## src/rtl/pc_sequencer_if.sv

```systemverilog
// Control/address bundle between the decoder/front-end and the program-address sequencer.
// master drives the controls; slave is the sequencer that returns address and status.
interface pc_sequencer_if #(
    parameter int unsigned ADDR_W = 5
);
    logic              run_en;
    logic              step_req;
    logic              step_ack;
    logic              jmp_en;
    logic [1:0]        jmp_cond;
    logic [ADDR_W-1:0] jmp_addr;
    logic              cy_in;
    logic              zero_in;
    logic              halt_in;
    logic [ADDR_W-1:0] addr;
    logic              fetch_valid;
    logic              halted;
    logic              wrapped;
    logic              bad_jmp;

    modport master (
        output run_en, step_req, jmp_en, jmp_cond, jmp_addr, cy_in, zero_in, halt_in,
        input  step_ack, addr, fetch_valid, halted, wrapped, bad_jmp
    );

    modport slave (
        input  run_en, step_req, jmp_en, jmp_cond, jmp_addr, cy_in, zero_in, halt_in,
        output step_ack, addr, fetch_valid, halted, wrapped, bad_jmp
    );
endinterface

```

## src/rtl/pc_sequencer.sv

```systemverilog
// Program-address generator: free-run, single-step, conditional jump and halt,
// producing a registered fetch address every clock.
module pc_sequencer #(
    parameter int unsigned ADDR_W     = 5,
    parameter int unsigned PROG_LEN   = 13,
    parameter int unsigned RESET_ADDR = 0
) (
    input  logic           clk,
    input  logic           rst,
    pc_sequencer_if.slave  bus
);

    if (PROG_LEN < 1 || PROG_LEN > (1 << ADDR_W)) begin : g_len_check
        $error("pc_sequencer: PROG_LEN must be in 1..2**ADDR_W");
    end
    if (RESET_ADDR >= PROG_LEN) begin : g_rst_check
        $error("pc_sequencer: RESET_ADDR must be below PROG_LEN");
    end

    localparam logic [ADDR_W-1:0] RST_A  = ADDR_W'(RESET_ADDR);
    localparam logic [ADDR_W-1:0] LAST_A = ADDR_W'(PROG_LEN - 1);
    localparam logic [ADDR_W:0]   LEN_X  = (ADDR_W + 1)'(PROG_LEN);

    typedef enum logic [1:0] {
        ST_IDLE   = 2'd0,
        ST_RUN    = 2'd1,
        ST_HALTED = 2'd2
    } state_t;

    state_t            state_q, state_d;
    logic [ADDR_W-1:0] addr_q, addr_d;
    logic              step_prev_q, step_prev_d;
    logic              step_ack_q, step_ack_d;
    logic              fetch_valid_q, fetch_valid_d;
    logic              halted_q, halted_d;
    logic              wrapped_q, wrapped_d;
    logic              bad_jmp_q, bad_jmp_d;

    logic              cond_ok;
    logic              taken;
    logic [ADDR_W-1:0] na;
    logic              na_bad;
    logic              na_wrap;
    logic              step_edge;
    logic              advance;

    // Next-address function; flags are only committed when the address actually advances.
    always_comb begin
        cond_ok = 1'b0;
        na      = addr_q + ADDR_W'(1);
        na_bad  = 1'b0;
        na_wrap = 1'b0;
        case (bus.jmp_cond)
            2'b00:   cond_ok = 1'b1;
            2'b01:   cond_ok = bus.cy_in;
            2'b10:   cond_ok = ~bus.cy_in;
            default: cond_ok = bus.zero_in;
        endcase
        taken = bus.jmp_en & cond_ok;
        if (taken) begin
            if ({1'b0, bus.jmp_addr} < LEN_X) begin
                na = bus.jmp_addr;
            end else begin
                na     = RST_A;
                na_bad = 1'b1;
            end
        end else if (addr_q == LAST_A) begin
            na      = RST_A;
            na_wrap = 1'b1;
        end
    end

    assign step_edge = bus.step_req & ~step_prev_q;

    always_comb begin
        state_d       = state_q;
        addr_d        = addr_q;
        step_ack_d    = 1'b0;
        fetch_valid_d = 1'b0;
        halted_d      = halted_q;
        wrapped_d     = wrapped_q;
        bad_jmp_d     = bad_jmp_q;
        // Edge detector tracks every cycle so edges seen in RUN or HALTED are never queued.
        step_prev_d   = bus.step_req;
        advance       = 1'b0;

        case (state_q)
            ST_IDLE: begin
                if (bus.run_en) begin
                    state_d       = ST_RUN;
                    fetch_valid_d = 1'b1;
                end else if (step_edge) begin
                    step_ack_d = 1'b1;
                    if (bus.halt_in) begin
                        state_d  = ST_HALTED;
                        halted_d = 1'b1;
                    end else begin
                        advance       = 1'b1;
                        fetch_valid_d = 1'b1;
                    end
                end
            end
            ST_RUN: begin
                if (bus.halt_in) begin
                    state_d  = ST_HALTED;
                    halted_d = 1'b1;
                end else if (!bus.run_en) begin
                    state_d = ST_IDLE;
                end else begin
                    advance       = 1'b1;
                    fetch_valid_d = 1'b1;
                end
            end
            ST_HALTED: begin
                halted_d = 1'b1;
            end
            default: begin
                state_d = ST_IDLE;
            end
        endcase

        if (advance) begin
            addr_d    = na;
            wrapped_d = wrapped_q | na_wrap;
            bad_jmp_d = bad_jmp_q | na_bad;
        end
    end

    always_ff @(posedge clk or posedge rst) begin
        if (rst) begin
            state_q       <= ST_IDLE;
            addr_q        <= RST_A;
            step_prev_q   <= 1'b0;
            step_ack_q    <= 1'b0;
            fetch_valid_q <= 1'b0;
            halted_q      <= 1'b0;
            wrapped_q     <= 1'b0;
            bad_jmp_q     <= 1'b0;
        end else begin
            state_q       <= state_d;
            addr_q        <= addr_d;
            step_prev_q   <= step_prev_d;
            step_ack_q    <= step_ack_d;
            fetch_valid_q <= fetch_valid_d;
            halted_q      <= halted_d;
            wrapped_q     <= wrapped_d;
            bad_jmp_q     <= bad_jmp_d;
        end
    end

    assign bus.addr        = addr_q;
    assign bus.step_ack    = step_ack_q;
    assign bus.fetch_valid = fetch_valid_q;
    assign bus.halted      = halted_q;
    assign bus.wrapped     = wrapped_q;
    assign bus.bad_jmp     = bad_jmp_q;

endmodule
```

## src/flat_wrapper.sv

```systemverilog
// flat-port wrapper written by rule: the top's interface ports become plain ports
module pc_sequencer_flat 
#(
    parameter int unsigned ADDR_W     = 5,
    parameter int unsigned PROG_LEN   = 13,
    parameter int unsigned RESET_ADDR = 0
)
  (clk, rst, bus_run_en, bus_step_req, bus_jmp_en, bus_jmp_cond, bus_jmp_addr, bus_cy_in, bus_zero_in, bus_halt_in, bus_step_ack, bus_addr, bus_fetch_valid, bus_halted, bus_wrapped, bus_bad_jmp);
  pc_sequencer_if #(.ADDR_W(ADDR_W)) bus_i ();
  input  logic clk;
  input  logic rst;
  input wire logic [$bits(bus_i.run_en)-1:0] bus_run_en;
  input wire logic [$bits(bus_i.step_req)-1:0] bus_step_req;
  input wire logic [$bits(bus_i.jmp_en)-1:0] bus_jmp_en;
  input wire logic [$bits(bus_i.jmp_cond)-1:0] bus_jmp_cond;
  input wire logic [$bits(bus_i.jmp_addr)-1:0] bus_jmp_addr;
  input wire logic [$bits(bus_i.cy_in)-1:0] bus_cy_in;
  input wire logic [$bits(bus_i.zero_in)-1:0] bus_zero_in;
  input wire logic [$bits(bus_i.halt_in)-1:0] bus_halt_in;
  output wire logic [$bits(bus_i.step_ack)-1:0] bus_step_ack;
  output wire logic [$bits(bus_i.addr)-1:0] bus_addr;
  output wire logic [$bits(bus_i.fetch_valid)-1:0] bus_fetch_valid;
  output wire logic [$bits(bus_i.halted)-1:0] bus_halted;
  output wire logic [$bits(bus_i.wrapped)-1:0] bus_wrapped;
  output wire logic [$bits(bus_i.bad_jmp)-1:0] bus_bad_jmp;
  assign bus_i.run_en = bus_run_en;
  assign bus_i.step_req = bus_step_req;
  assign bus_i.jmp_en = bus_jmp_en;
  assign bus_i.jmp_cond = bus_jmp_cond;
  assign bus_i.jmp_addr = bus_jmp_addr;
  assign bus_i.cy_in = bus_cy_in;
  assign bus_i.zero_in = bus_zero_in;
  assign bus_i.halt_in = bus_halt_in;
  assign bus_step_ack = bus_i.step_ack;
  assign bus_addr = bus_i.addr;
  assign bus_fetch_valid = bus_i.fetch_valid;
  assign bus_halted = bus_i.halted;
  assign bus_wrapped = bus_i.wrapped;
  assign bus_bad_jmp = bus_i.bad_jmp;
  pc_sequencer #(.ADDR_W(ADDR_W), .PROG_LEN(PROG_LEN), .RESET_ADDR(RESET_ADDR)) u_core (.clk(clk), .rst(rst), .bus(bus_i));
endmodule
```

## config.mk

```make
export PLATFORM = asap7
export DESIGN_NAME = pc_sequencer_flat
export DESIGN_NICKNAME = d
export VERILOG_FILES = /design/src/rtl/pc_sequencer_if.sv /design/src/rtl/pc_sequencer.sv /design/src/flat_wrapper.sv
export SDC_FILE = /design/constraint.sdc
export NUM_CORES = 1
export LEC_CHECK = 0
export ABC_AREA = 1
export ABC_CLOCK_PERIOD_IN_PS = 180
export BUFFER_PORTS_ARGS = -buffer_cell BUFx2_ASAP7_75t_R
export CORE_MARGIN = 2.5
export CORE_UTILIZATION = 53
export CORNER = BC
export CTS_CLUSTER_SIZE = 12
export DETAILED_ROUTE_END_ITERATION = 8
export PLACE_DENSITY = 0.88
export SYNTH_ARGS = -nofsm -noshare
export SYNTH_HDL_FRONTEND = slang
export SYNTH_SLANG_ARGS = --single-unit
```

## constraint.sdc

```tcl
# times in ps, capacitances in fF
create_clock -name clk -period 180 [get_ports clk]
set_clock_uncertainty 10 [all_clocks]
set_input_delay 9 -clock clk [delete_from_list [all_inputs] [get_ports clk]]
set_output_delay 9 -clock clk [all_outputs]
set_load 5 [all_outputs]
```

# Yosys cells after proc, flatten, opt, wreduce, memory -nomap -nowiden
# Index checks and enable logic that the tools add are counted.
# W data, S select, Z words.
[word_totals]
out_inout_bits = 10
ff_bits = 13
[op_classes]
eq_ne = 10
addsub = 1
mux = 29
order_cmp = 1
n_reduce_logical = 5
n_bitwise = 7
[ops]
columns = ["op", "count"]
rows = [
  ["$mux W1", 16],
  ["$mux W5", 3],
  ["$mux W2", 5],
  ["$ne A3 B3 Y1 const B", 2],
  ["$pmux W1 S3", 2],
  ["$pmux W2 S3", 1],
  ["$add A5 B1 Y5 const B", 1],
  ["$eq A5 B4 Y1 const B", 1],
  ["$lt A5 B4 Y1 const B", 1],
  ["$eq A2 B1 Y1 const B", 2],
  ["$eq A2 B2 Y1 const B", 2],
  ["$logic_not A2 Y1", 2],
  ["$pmux W1 S2", 2],
  ["$reduce_and A4 Y1", 1],
  ["$ne A3 B2 Y1 const B", 1],
  ["$not A1 Y1", 3],
  ["$reduce_and A3 Y1", 1],
  ["$reduce_bool A3 Y1", 1],
  ["$and A1 B1 Y1", 2],
  ["$ne A2 B1 Y1 const B", 1],
  ["$ne A2 B2 Y1 const B", 1],
  ["$or A1 B1 Y1", 2],
]

# Longest topological paths before layout
# Gate-level depths: netlist (run 1).
[logic_depth]
depth_word = 5
ltp_mapped = 7
depth_no_buf = 6

# Least setup slack after synthesis (run 1)
# OpenSTA, ideal clock, no wires.
[synth_path]
kind = "register to register"
start = "reg u_core.state_q[0]"
end = "reg u_core.addr_q[1], in the netlist u_core.bus.addr[1]"
arrival_ps = 139.8
stages_incl_launch_ff = 8
slack_ps = 15.2
synth_period_minus_slack_ps = 164.8
setup_time_ps = 15.1
path_cell_list = "DFFASRHQNx1 -> INVx3 -> NAND2x1 -> NOR2x1 -> AOI21x1 -> BUFx6f -> AND2x2 -> AOI21x1"
[synth_via]
elab_chain_len = 2
elab_cells_between_ends = 3
classes_between = "eq/ne: 1; mux: 1; reduce/logical: 1"
[synth_lines]
columns = ["item", "line_no", "text"]
rows = [
  ["start, declared", "pc_sequencer.sv:30", "state_t state_q, state_d;"],
  ["start signal, assigned", "pc_sequencer.sv:140", "state_q <= state_d;"],
  ["$eq A2 B1 Y1 / $logic_not A2 Y1 (equally long branches)", "pc_sequencer.sv:87", "case (state_q)"],
  ["$pmux W1 S2 (*)", "pc_sequencer.sv:87", ""],
  ["end signal, assigned", "pc_sequencer.sv:141", "addr_q <= addr_d;"],
  ["end, declared", "pc_sequencer.sv:31", "logic [ADDR_W-1:0] addr_q, addr_d;"],
]
# Every way passes the cells marked *; elsewhere a longest branch is shown, timed or not.
# A chain may end at the register's enable or synchronous reset.

# Worst setup path in the final report (run 1)
# Ends and elaborated chain as after synthesis.

==> summary.md, run 1 <==
| Metric | Value |
|---|---|
| Nets | about 180 |
| Final Cycle Share | between 90 and 100% |
| RSZ-0062 raised after global routing | false |
| Synth warnings | 1 |
| Max Slew Vio Count | 0 |
| Power density over the cells | approximately 36000 nW/um^2 |
| Max transition margin | between 70 and 80% |
| Gate count of the mapped netlist | ~110 |
| Achievable Freq | 5.76 GHz |
| Final setup margin | about 6.5 ps |
| H-tree levels | 1 |
| Max cap viols | 0 |
| Seq/Total Area, Yosys | a little under two fifths |
| Final core utilization | between 70% and 80% |
| R2R setup slack | approximately 6.5 ps |
| Setup TNS | 0 ps |
| Startpoint Class | flip-flop |
| Total length of routed wires | approximately 280 um |
| Clk buf depth | 2 |
| Final Setup Violations | 0 |
| Die area | roughly 100 um^2 |
| Seq cells post-synth | 13 |
| Largest net degree at the start of global routing | 14 |
| Fraction of layout cells with a size suffix above 1 | about a third |
| Status | finished, final reports clean |
| Post-CTS sizing | 0 |
| Crit end category | flip-flop |
| Commonest non-fill, non-tap cells in the layout | BUFx2 (41), INVx1 (23), NOR2x1 (15), NAND2x1 (15) |
| HPWL Detailed | between 200 and 250 um |
| Post-synthesis area per instance | between 0.1 and 0.15 um^2 |
| R2R Path End | u_core.bus.addr[1]$_DFFE_PP0P_ |
| Via count | just over 1000 |
| Number of global-route vias before repair | roughly 1000 |
| Count of cell types in the netlist | 17 |
| Number of remaining DRC errors | 0 |
| Placer Congestion | between 0.4 and 0.5 |
| DR pass1 iterations | 2 |
| WP data required | around 190 ps |
| Total power | approximately 0.64 mW |
| CTS Sinks | 13 |
| Worst hold start | bus_jmp_addr[1] |
| Gr usage total | about 3.6% |
| Commonest non-fill, non-tap cell in the layout | BUFx2 |
| Setup CP Type | reg -> reg |
| Pleak | 8.96 nW |
| I/O Pins | 25 |
| First-pass GRT wire length | roughly 460 um |
| Crit path time final | 174 ps |
| Wirelength per Cell | around 1.4 um |
| Core area | roughly 23 um^2 |
| Grt total ovfl | 0 |
| Latest clock arrival within the worst-skew pair | ~30 ps |
| Clk Tree Root Cell | BUFx2 |
| Die H | about 10 um |
| CTS buffer count | 3 |
| Antenna cells | 0 |
| Clock slew at reported path FFs | 16 ps |
| Worst min-delay path category | in -> reg |
| Critical Path Source | u_core.state_q[0]$_DFFE_PP0P_ |
| Final hold violation count | 0 |
| Port Buf Inserts | 24 |
| Setup Buffers After CTS | 0 |
| Initial Util | slightly below 60% |
| Pre-CTS WS | 12.3 ps |
| Core Rows | 17 |
| Hold slack | 4.82 ps |
| Worst-path maximum fanout | 12 |
| Via-to-Cell Ratio | just over 5 |
| Chip Width | approximately 10 um |
| Worst-Margin Slew | 77.2 ps |
| First DRT Iteration DRCs | 1 |
| CP endpoint | u_core.bus.addr[1]$_DFFE_PP0P_ |
| Maximum VDD drop | ~0.014 V |
| Cells on worst reg2reg path | 7 |
| Mapped Area | 13.2 um^2 |
| Crit path DAT | 180 ps |
| Worst R2R Start | u_core.state_q[0]$_DFFE_PP0P_ |
| CTS tree | done |
| Antenna-violating nets left | 0 |
| Layout area overhead | 35.5% |
## worst min-delay path by stage
| stage | endpoint | slack (ps) | cells after the start |
|---|---|---|---|
| 2_1_floorplan | u_core.step_prev_q$_DFF_PP0_ | -11 | 0 |
| 6_report | u_core.bus.bad_jmp$_DFFE_PP0P_ | 5 | 4 |
| 3_5_place_dp | u_core.step_prev_q$_DFF_PP0_ | 3 | 1 |
| 4_1_cts | u_core.bus.bad_jmp$_DFFE_PP0P_ | 4 | 4 |
| 3_3_place_gp | u_core.step_prev_q$_DFF_PP0_ | 3 | 1 |
| 5_1_grt | u_core.bus.bad_jmp$_DFFE_PP0P_ | 5 | 4 |
## worst max-delay path: stages (launching register included)
cell and delay, ps:
DFFASRHQNx1 59, INVx3 12, NAND2x1 8, NOR2x1 12
AOI21x1 10, BUFx6f 19, AND2x2 19, AOI21x1 8
## through the flow
| step | instances | area [um^2] |
|---|---|---|
| after floorplan | 120 | 13.7 |
| after global placement | 180 | 16.6 |
| after detailed placement | 180 | 16.6 |
| after CTS | 197 | 17.8 |
| after global routing | 197 | 17.8 |
| final | 197 | 17.8 |
## kinds of logic after synthesis
| family | after synthesis | share of synthesized area (%) |
|---|---|---|
| buffers and inverters | 25 | 9.30 |
| xor gates and xnor gates | 1 | 1.22 |
| other | 1 | 0.332 |
| AOI/OAI and AO/OA | 26 | 22.3 |
| and+or+nand+nor | 42 | 29.5 |
| DFF | 13 | 37.4 |
## routing by layer
layer / routed length (um) / vias up / global-route usage [%] / part of all wire (%)
M7: 0 / - / 0 / 0
M6: 0 / 0 / 0 / 0
M5: 19 / 0 / 1.81 / 6.8
M4: 28 / 15 / 1.91 / 10
M3: 142 / 50 / 7.34 / 51
M2: 87 / 523 / 6.28 / 31
M1: - / 427 / - / -
## cell type report
| class | instances | area, um^2 |
|---|---|---|
| multi-input cells | 69 | 6.97 |
| flip-flops and latches | 13 | 4.93 |
| fillers | 109 | 4.71 |
| repair buffers | 40 | 3.02 |
| inverters | 24 | 1.08 |
| well taps | 34 | 0.991 |
| tie cells | 13 | 0.569 |
| clock buffers | 4 | 0.292 |
## power breakdown
group          switching (mW)  internal [mW]  total (mW)
clock                  0.0328         0.0295      0.0623
combinational           0.225          0.162       0.387
sequential             0.0392          0.153       0.193
## synth_stat cells (all sizes together)
cell / number / area (um^2)
INV: 24 / 1.08
NOR2: 16 / 1.46
NAND2: 15 / 1.31
DFFASRHQN: 13 / 4.93
AOI21: 12 / 1.40
OAI21: 8 / 0.933
AND2: 6 / 0.525
AO21: 4 / 0.365
AND3: 3 / 0.262
NAND3: 2 / 0.321
OA211: 2 / 0.233
BUF: 1 / 0.146
TIEHI: 1 / 0.0437
XOR2: 1 / 0.160
## sequential cells by signal (all words and copies together) (netlist names)
register / count
u_core.bus.addr: 5
u_core.state_q: 2
u_core.bus.bad_jmp: 1
u_core.bus.fetch_valid: 1
u_core.bus.halted: 1
u_core.bus.step_ack: 1
u_core.bus.wrapped: 1
u_core.step_prev_q: 1
## timing repair
action / in CTS / in global routing
hold buffers: 13 / 0
hold endpoints to repair: 24 / 0
setup endpoints to repair: 0 / 0
Power figures use the tool's default switching activity.
==> run 2: changes to the inputs <==
ABC_CLOCK_PERIOD_IN_PS = 220   (was 180)
CORE_UTILIZATION = 55   (was 53)
CTS_CLUSTER_DIAMETER = 15   (was not set)
PLACE_DENSITY = 0.9   (was 0.88)
clock period = 220 ps   (was 180 ps; I/O delays follow)
==> summary.md, run 2 (same netlist as run 1, synthesis figures left out) <==
| Metric | Value |
|---|---|
| Status | finished, final reports clean |
| Final Setup Violations | 0 (unchanged) |
| RSZ-0062 raised after global routing | false |
| Layout area overhead | 30.9% |
| Final Cycle Share | 87.1% (-9.3 points) |
| Clock slew at reported path FFs | 16 ps (about the same) |
| First-pass GRT wire length | 437 um (-4.2%) |
| HPWL Detailed | 225 um (-1.9%) |
| Cells on worst reg2reg path | 6 (-1) |
| CP bufs+invs | 1 (-1) |
| Final core utilization | 78.1% (-1.0 points) |
| Hold Path Depth | 5 (+1) |
| CTS buffer count | 3 (unchanged) |
| WP data required | 227 ps (+41 ps) |
| Gr usage total | 3.50% (-0.053 points) |
| Combinational Power Share | 57.7% (-2.6 points) |
| Chip Width | 9.89 um (-0.92%) |
| CTS Sinks | 13 (unchanged) |
| Via-to-Cell Ratio | 5.32 (+3.3%) |
| Power density over the cells | 29700 nW/um^2 (-17%) |
| Via count | 1011 (-0.39%) |
| Maximum VDD drop | 0.00960 V (-29%) |
| Wirelength per Cell | 1.39 um (-1.5%) |
| Die area | 97.9 um^2 (-1.8%) |
| Clk pwr share | 10.1% (+0.4 points) |
| R2R Path End | u_core.bus.addr[1]$_DFFE_PP0P_ |
| Top Family by Delay on Critical Path | compound AO/OA/AOI/OAI gates |
| CTS tree | done |
| Setup Buffers After CTS | 0 (unchanged) |
| Setup TNS | 0 ps (unchanged) |
| Slowest-stage cell, CP | DFFASRHQNx1 |
| Placer Congestion | 0.495 (+5.8%) |
| Max reg flops | 5 (unchanged) |
| Fillers | 121 (+11%) |
| Antenna-violating nets left | 0 (unchanged) |
| Post-route insts no fill | 190 (-3.6%) |
| Internal power | 0.271 mW (-21%) |
| Crit path time final | 192 ps (+18.2 ps) |
| H-tree levels | 1 (unchanged) |
| Max cap viols | 0 (unchanged) |
| Crit-path cells | INVx3 -> NAND2x1 -> NOR2x1 -> AOI21x1 -> AOI21x1 -> AOI21x1 |
| Clk Tree Root Cell | BUFx2 |
| CP peak stage delay | 58 ps (about the same) |
| Initial Util | 59.7% (+1.3 points) |
| DR pass1 iterations | 4 (+2) |
| Setup CP Type | reg -> reg |
| Total power | 0.513 mW (-20%) |
| Core Rows | 17 (unchanged) |
| Nets | 172 (-3.9%) |
| Worst path most repeated cell | AOI21x1 |
| Worst min-delay path category | in -> reg |
| Hold slack | 0.862 ps (-3.96 ps) |
| Grt total ovfl | 0 (unchanged) |
| First DRT Iteration DRCs | 17 (+16) |
| Max Slew Vio Count | 0 (unchanged) |
| Fraction of layout cells with a size suffix above 1 | 31.4% (-2.9 points) |
| Pleak | 8.39 nW (-6.3%) |
| Sw power | 0.242 mW (-19%) |
| Core area | 22.1 um^2 (-2.2%) |
| Commonest non-fill, non-tap cell in the layout | BUFx2 |
| Worst-path maximum fanout | 12 (unchanged) |
| Largest net degree at the start of global routing | 14 (unchanged) |
| Clk buf depth | 2 (unchanged) |
| Max transition margin | 71.5% (-4.4 points) |
| Sequential share of power | 32.2% (+2.2 points) |
| Number of global-route vias before repair | 992 (-1.5%) |
| Worst R2R Start | u_core.state_q[0]$_DFFE_PP0P_ |
| Switch share | 47.2% (+0.89 points) |
| Startpoint Class | flip-flop |
| Latest clock arrival within the worst-skew pair | 30 ps (about the same) |
| Worst-Margin Slew | 91.2 ps (+13.9 ps) |
| Achievable Freq | 5.22 GHz (-9.5%) |
| Total length of routed wires | 264 um (-5.0%) |
| R2R setup slack | 28 ps (+22 ps) |
| Number of remaining DRC errors | 0 (unchanged) |
| Final hold violation count | 0 (unchanged) |
| Antenna cells | 0 (unchanged) |
| Worst hold start | bus_jmp_addr[3] |
| Commonest non-fill, non-tap cells in the layout | BUFx2 (37), INVx1 (23), NOR2x1 (15), NAND2x1 (15) |
| Die H | 9.89 um (-0.92%) |
| # placed instances | 177 (-1.7%) |
| WHS Endpoint | u_core.bus.addr[3]$_DFFE_PP0P_ |
| Port Buf Inserts | 24 (unchanged) |
| Crit path DAT | 199 ps (+19 ps) |
| I/O Pins | 25 (unchanged) |
| Crit end category | flip-flop |
run 2: cell types whose count changed in the layout (fill, tap and decap cells not counted), sizes merged:
cell	before	now
BUF	44	37
run 2: final cells by class:
cell class / count / area [um^2] / share of cell area, %
multi-input cells: 69 / 6.97 / 40.4
flip-flops and latches: 13 / 4.93 / 28.6
repair buffers: 33 / 2.41 / 14.0
inverters: 24 / 1.08 / 6.26
well taps: 34 / 0.991 / 5.75
tie cells: 13 / 0.569 / 3.30
clock buffers: 4 / 0.292 / 1.69
run 2: timing repair:
item                                   CTS  global route
endpoints found under the hold margin   21             0
resized for setup                        0             0
hold buffers                             9             0
run 2: through the flow:
step / instance area [um^2] / worst slack (ps)
6_report: 17.2 / 28.3
5_1_grt: 17.2 / 23.7
4_1_cts: 17.2 / 30.1
3_5_place_dp: 16.3 / 33.1
3_3_place_gp: 16.3 / 38.7
2_1_floorplan: 13.7 / 55.2
run 2: layer usage:
layer  part of all wire, %  wire (um)  up-vias  GRT usage (%)
M7                       0          0        -              0
M6                       0          0        0              0
M5                     5.7         15        0           2.15
M4                      16         43       10           2.82
M3                      47        123       52           6.80
M2                      31         82      536           5.59
M1                       -          -      413              -
run 2: worst max-delay path by stage:
stage	startpoint	end	slack (ps)	cells after the start
after global placement	u_core.state_q[0]$_DFFE_PP0P_	u_core.bus.addr[3]$_DFFE_PP0P_	39	6
after global routing	u_core.state_q[0]$_DFFE_PP0P_	u_core.bus.addr[3]$_DFFE_PP0P_	24	6
after floorplan	u_core.state_q[0]$_DFFE_PP0P_	u_core.bus.addr[1]$_DFFE_PP0P_	55	7
final	u_core.state_q[0]$_DFFE_PP0P_	u_core.bus.addr[1]$_DFFE_PP0P_	28	6
after CTS	u_core.state_q[0]$_DFFE_PP0P_	u_core.bus.addr[3]$_DFFE_PP0P_	30	6
after detailed placement	u_core.state_q[0]$_DFFE_PP0P_	u_core.bus.addr[3]$_DFFE_PP0P_	33	6
run 2: power by group through the flow:
stage / Clock (mW) / Sequential, mW / Combinational (mW)
5_1_grt: 0.0558 / 0.166 / 0.310
4_1_cts: 0.0526 / 0.165 / 0.298
3_3_place_gp: 0 / 0.166 / 0.289
6_report: 0.0518 / 0.165 / 0.296
3_5_place_dp: 0 / 0.167 / 0.294
2_1_floorplan: 0 / 0.162 / 0.246
run 2: tightest hold or removal path: cells and delay by family:
| family | cells | cell delay [ps] |
|---|---|---|
| AO/OA/AOI/OAI | 2 | 16 |
| buffers and inverters | 2 | 18 |
| AND/OR/NAND/NOR | 1 | 9 |
==> run 3: changes to the inputs <==
ABC_AREA = not set   (was 1)
CAP_MARGIN = 20   (was not set)
PLACE_DENSITY = 0.92   (was 0.9)
==> summary.md, run 3 <==
| Metric | Value |
|---|---|
| Core Rows | 16 (-1) |
| Total length of routed wires | 257 um (-2.7%) |
| WHS Endpoint | u_core.bus.bad_jmp$_DFFE_PP0P_ |
| Crit path DAT | 191 ps (-8 ps) |
| Yosys top cell area share | 43.7% (+6.2 points) |
| R2R setup slack | 38 ps (+9 ps) |
| Crit end category | flip-flop |
| Antenna cells | 0 (unchanged) |
| Synth warnings | 1 (unchanged) |
| CTS Sinks | 13 (unchanged) |
| Clk Tree Root Cell | BUFx2 |
| Fillers | 102 (-16%) |
| Synth Flop Type | DFFASRHQNx1 |
| Via-to-Cell Ratio | 5.59 (+5.0%) |
| Fraction of layout cells with a size suffix above 1 | 46.6% (+15 points) |
| Largest net degree at the start of global routing | 14 (unchanged) |
| Seq/Total Area, Yosys | 43.7% (+6.2 points) |
| Area leader, netlist | DFFASRHQNx1 |
| Setup CP Type | reg -> reg |
| First-pass GRT wire length | 410 um (-6.2%) |
| Pre-CTS WS | 41.5 ps (+8.45 ps) |
| Final Cycle Share | 82.9% (-4.3 points) |
| H-tree levels | 1 (unchanged) |
| Power density over the cells | 25700 nW/um^2 (-14%) |
| Maximum VDD drop | 0.00877 V (-8.7%) |
| Most common cell in the netlist | INVx1 |
| Nets | 149 (-13%) |
| Count of cell types in the netlist | 27 (+10) |
| Max Slew Vio Count | 0 (unchanged) |
| Max reg flops | 5 (unchanged) |
| DR pass1 iterations | 2 (-2) |
| Pleak | 8.00 nW (-4.6%) |
| Final Setup Violations | 0 (unchanged) |
| Placer Congestion | 0.495 (-0.12%) |
| Number of global-route vias before repair | 893 (-10%) |
| CTS tree | done |
| Latest clock arrival within the worst-skew pair | 31 ps (about the same) |
| Die area | 90.8 um^2 (-7.2%) |
| CTS buffer count | 3 (unchanged) |
| Synth top cells by count | INVx1 (15), DFFASRHQNx1 (13), AND2x2 (8) |
| Chip Width | 9.53 um (-3.7%) |
| Antenna-violating nets left | 0 (unchanged) |
| Final setup margin | 37.7 ps (+9.41 ps) |
| Layout area overhead | 38.2% |
| Commonest non-fill, non-tap cell in the layout | BUFx2 |
| First DRT Iteration DRCs | 37 (+20) |
| Worst-Margin Slew | 78.0 ps (-13.2 ps) |
| Gate count of the mapped netlist | 84 (-22%) |
| Seq cells post-synth | 13 (unchanged) |
| Clock slew at reported path FFs | 19 ps (+2 ps) |
| Post-synthesis area per instance | 0.134 um^2 (+10%) |
| Number of remaining DRC errors | 0 (unchanged) |
| I/O Pins | 25 (unchanged) |
| Hold Path Depth | 4 (-1) |
| HPWL Detailed | 213 um (-5.6%) |
| RSZ-0062 raised after global routing | false |
| Worst hold start | bus_jmp_addr[4] |
| Mapped Area | 11.3 um^2 (-14%) |
| Design Area, Final | 15.6 um^2 (-9.5%) |
| Achievable Freq | 5.49 GHz (+5.2%) |
| Port Buf Inserts | 24 (unchanged) |
| Die H | 9.53 um (-3.7%) |
| Synth area leaders | DFFASRHQNx1 (44%), AND2x2 (6.2%), INVx1 (5.8%) |
| Crit path time final | 182 ps (-9.41 ps) |
| WP data required | 228 ps (about the same) |
| Clk buf depth | 2 (unchanged) |
| Core area | 19.4 um^2 (-12%) |
| Cells on worst reg2reg path | 5 (-1) |
| Hold slack | 1.69 ps (+0.829 ps) |
| Initial Util | 58.3% (-1.4 points) |
| Startpoint Class | flip-flop |
| Async S/R FF share, synth | 100% (unchanged) |
| R2R Path End | u_core.bus.addr[4]$_DFFE_PP0P_ |
| Final hold violation count | 0 (unchanged) |
| Post-DP Area | 14.5 um^2 (-11%) |
| Post-route insts no fill | 165 (-13%) |
| Gr usage total | 3.57% (+0.065 points) |
| Worst min-delay path category | in -> reg |
| # placed instances | 152 (-14%) |
| Worst R2R Start | u_core.state_q[0]$_DFFE_PP0P_ |
| Max cap viols | 0 (unchanged) |
| Grt total ovfl | 0 (unchanged) |
| Worst-path maximum fanout | 7 (-5) |
| Via count | 922 (-8.8%) |
| Wirelength per Cell | 1.56 um (+12%) |
| Status | finished, final reports clean |
| Commonest non-fill, non-tap cells in the layout | BUFx2 (36), INVx1 (15), DFFASRHQNx1 (13), TIEHIx1 (13), AND2x2 (8) |
| Setup TNS | 0 ps (unchanged) |
| Max transition margin | 75.6% (+4.1 points) |
## run 3: cell count changes in the layout (fill, tap and decap cells not counted), sizes merged, moves of 2 or more
| cell | change |
|---|---|
| AND2 | +2 |
| AND4 | +4 |
| AO221 | +3 |
| AOI21 | -11 |
| INV | -8 |
| NAND2 | -9 |
| NAND3 | -2 |
| NOR2 | -11 |
| OA21 | +4 |
| OAI21 | -7 |
| OR2 | +2 |
| OR3 | +5 |
## run 3: worst max-delay path, stage by stage (launching register included)
cell,delay (ps)
DFFASRHQNx1,54
INVx2,11
OR3x1,24
AOI21x1,20
AND5x1,33
AO221x2,17
## run 3: where the power goes
part | internal (mW) | switching (mW)
sequential | 0.109 | 0.0266
combinational | 0.0904 | 0.0942
clock | 0.0489 | 0.0313
total | 0.249 | 0.152
## run 3: metal layers
| layer | global-route usage, % | up-vias | wire [um] |
|---|---|---|---|
| M1 | - | 371 | - |
| M2 | 6.18 | 475 | 76 |
| M3 | 6.73 | 57 | 114 |
| M4 | 2.90 | 19 | 45 |
| M5 | 1.84 | 0 | 20 |
| M6 | 0 | 0 | 0 |
| M7 | 0 | - | 0 |
## run 3: area by class of cell
class / instances / area [um^2] / share of cell area, %
Tap cell: 32 / 0.933 / 5.98
Tie cell: 13 / 0.569 / 3.64
Clock buffer: 4 / 0.452 / 2.90
Sequential cell: 13 / 4.93 / 31.6
Inverter: 16 / 0.714 / 4.58
Multi-Input combinational cell: 54 / 5.60 / 35.9
Timing Repair Buffer: 33 / 2.41 / 15.4
## run 3: cells by family after synthesis
family	share of synthesized area, %
AND/OR/NAND/NOR	27.0
AO/OA/AOI/OAI	21.2
buffers and inverters	6.33
flip-flops	43.7
XOR/XNOR	1.42
other	0.388
## run 3: worst max path at each step
| stage | startpoint | end | slack (ps) | cells after the start |
|---|---|---|---|---|
| floorplan | u_core.state_q[0]$_DFFE_PP0P_ | u_core.bus.addr[4]$_DFFE_PP0P_ | 48 | 5 |
| global placement | u_core.state_q[0]$_DFFE_PP0P_ | u_core.bus.addr[4]$_DFFE_PP0P_ | 45 | 5 |
| detailed placement | u_core.state_q[0]$_DFFE_PP0P_ | u_core.bus.addr[4]$_DFFE_PP0P_ | 42 | 5 |
| CTS | u_core.state_q[0]$_DFFE_PP0P_ | u_core.bus.addr[4]$_DFFE_PP0P_ | 38 | 5 |
| global route | u_core.state_q[0]$_DFFE_PP0P_ | u_core.bus.addr[4]$_DFFE_PP0P_ | 32 | 5 |
| finish | u_core.state_q[0]$_DFFE_PP0P_ | u_core.bus.addr[4]$_DFFE_PP0P_ | 38 | 5 |
## run 3: stage by stage
step / total power [mW] / utilization (%)
floorplan: 0.280 / -
global route: 0.413 / 80.6
finish: 0.401 / 80.6
global placement: 0.316 / 74.8
CTS: 0.402 / 80.6
detailed placement: 0.319 / 74.8
## run 3: what timing repair did
item,CTS,global route
hold endpoints to repair,18,0
setup buffers,0,0
hold buffers,9,0
gates resized for setup,0,0
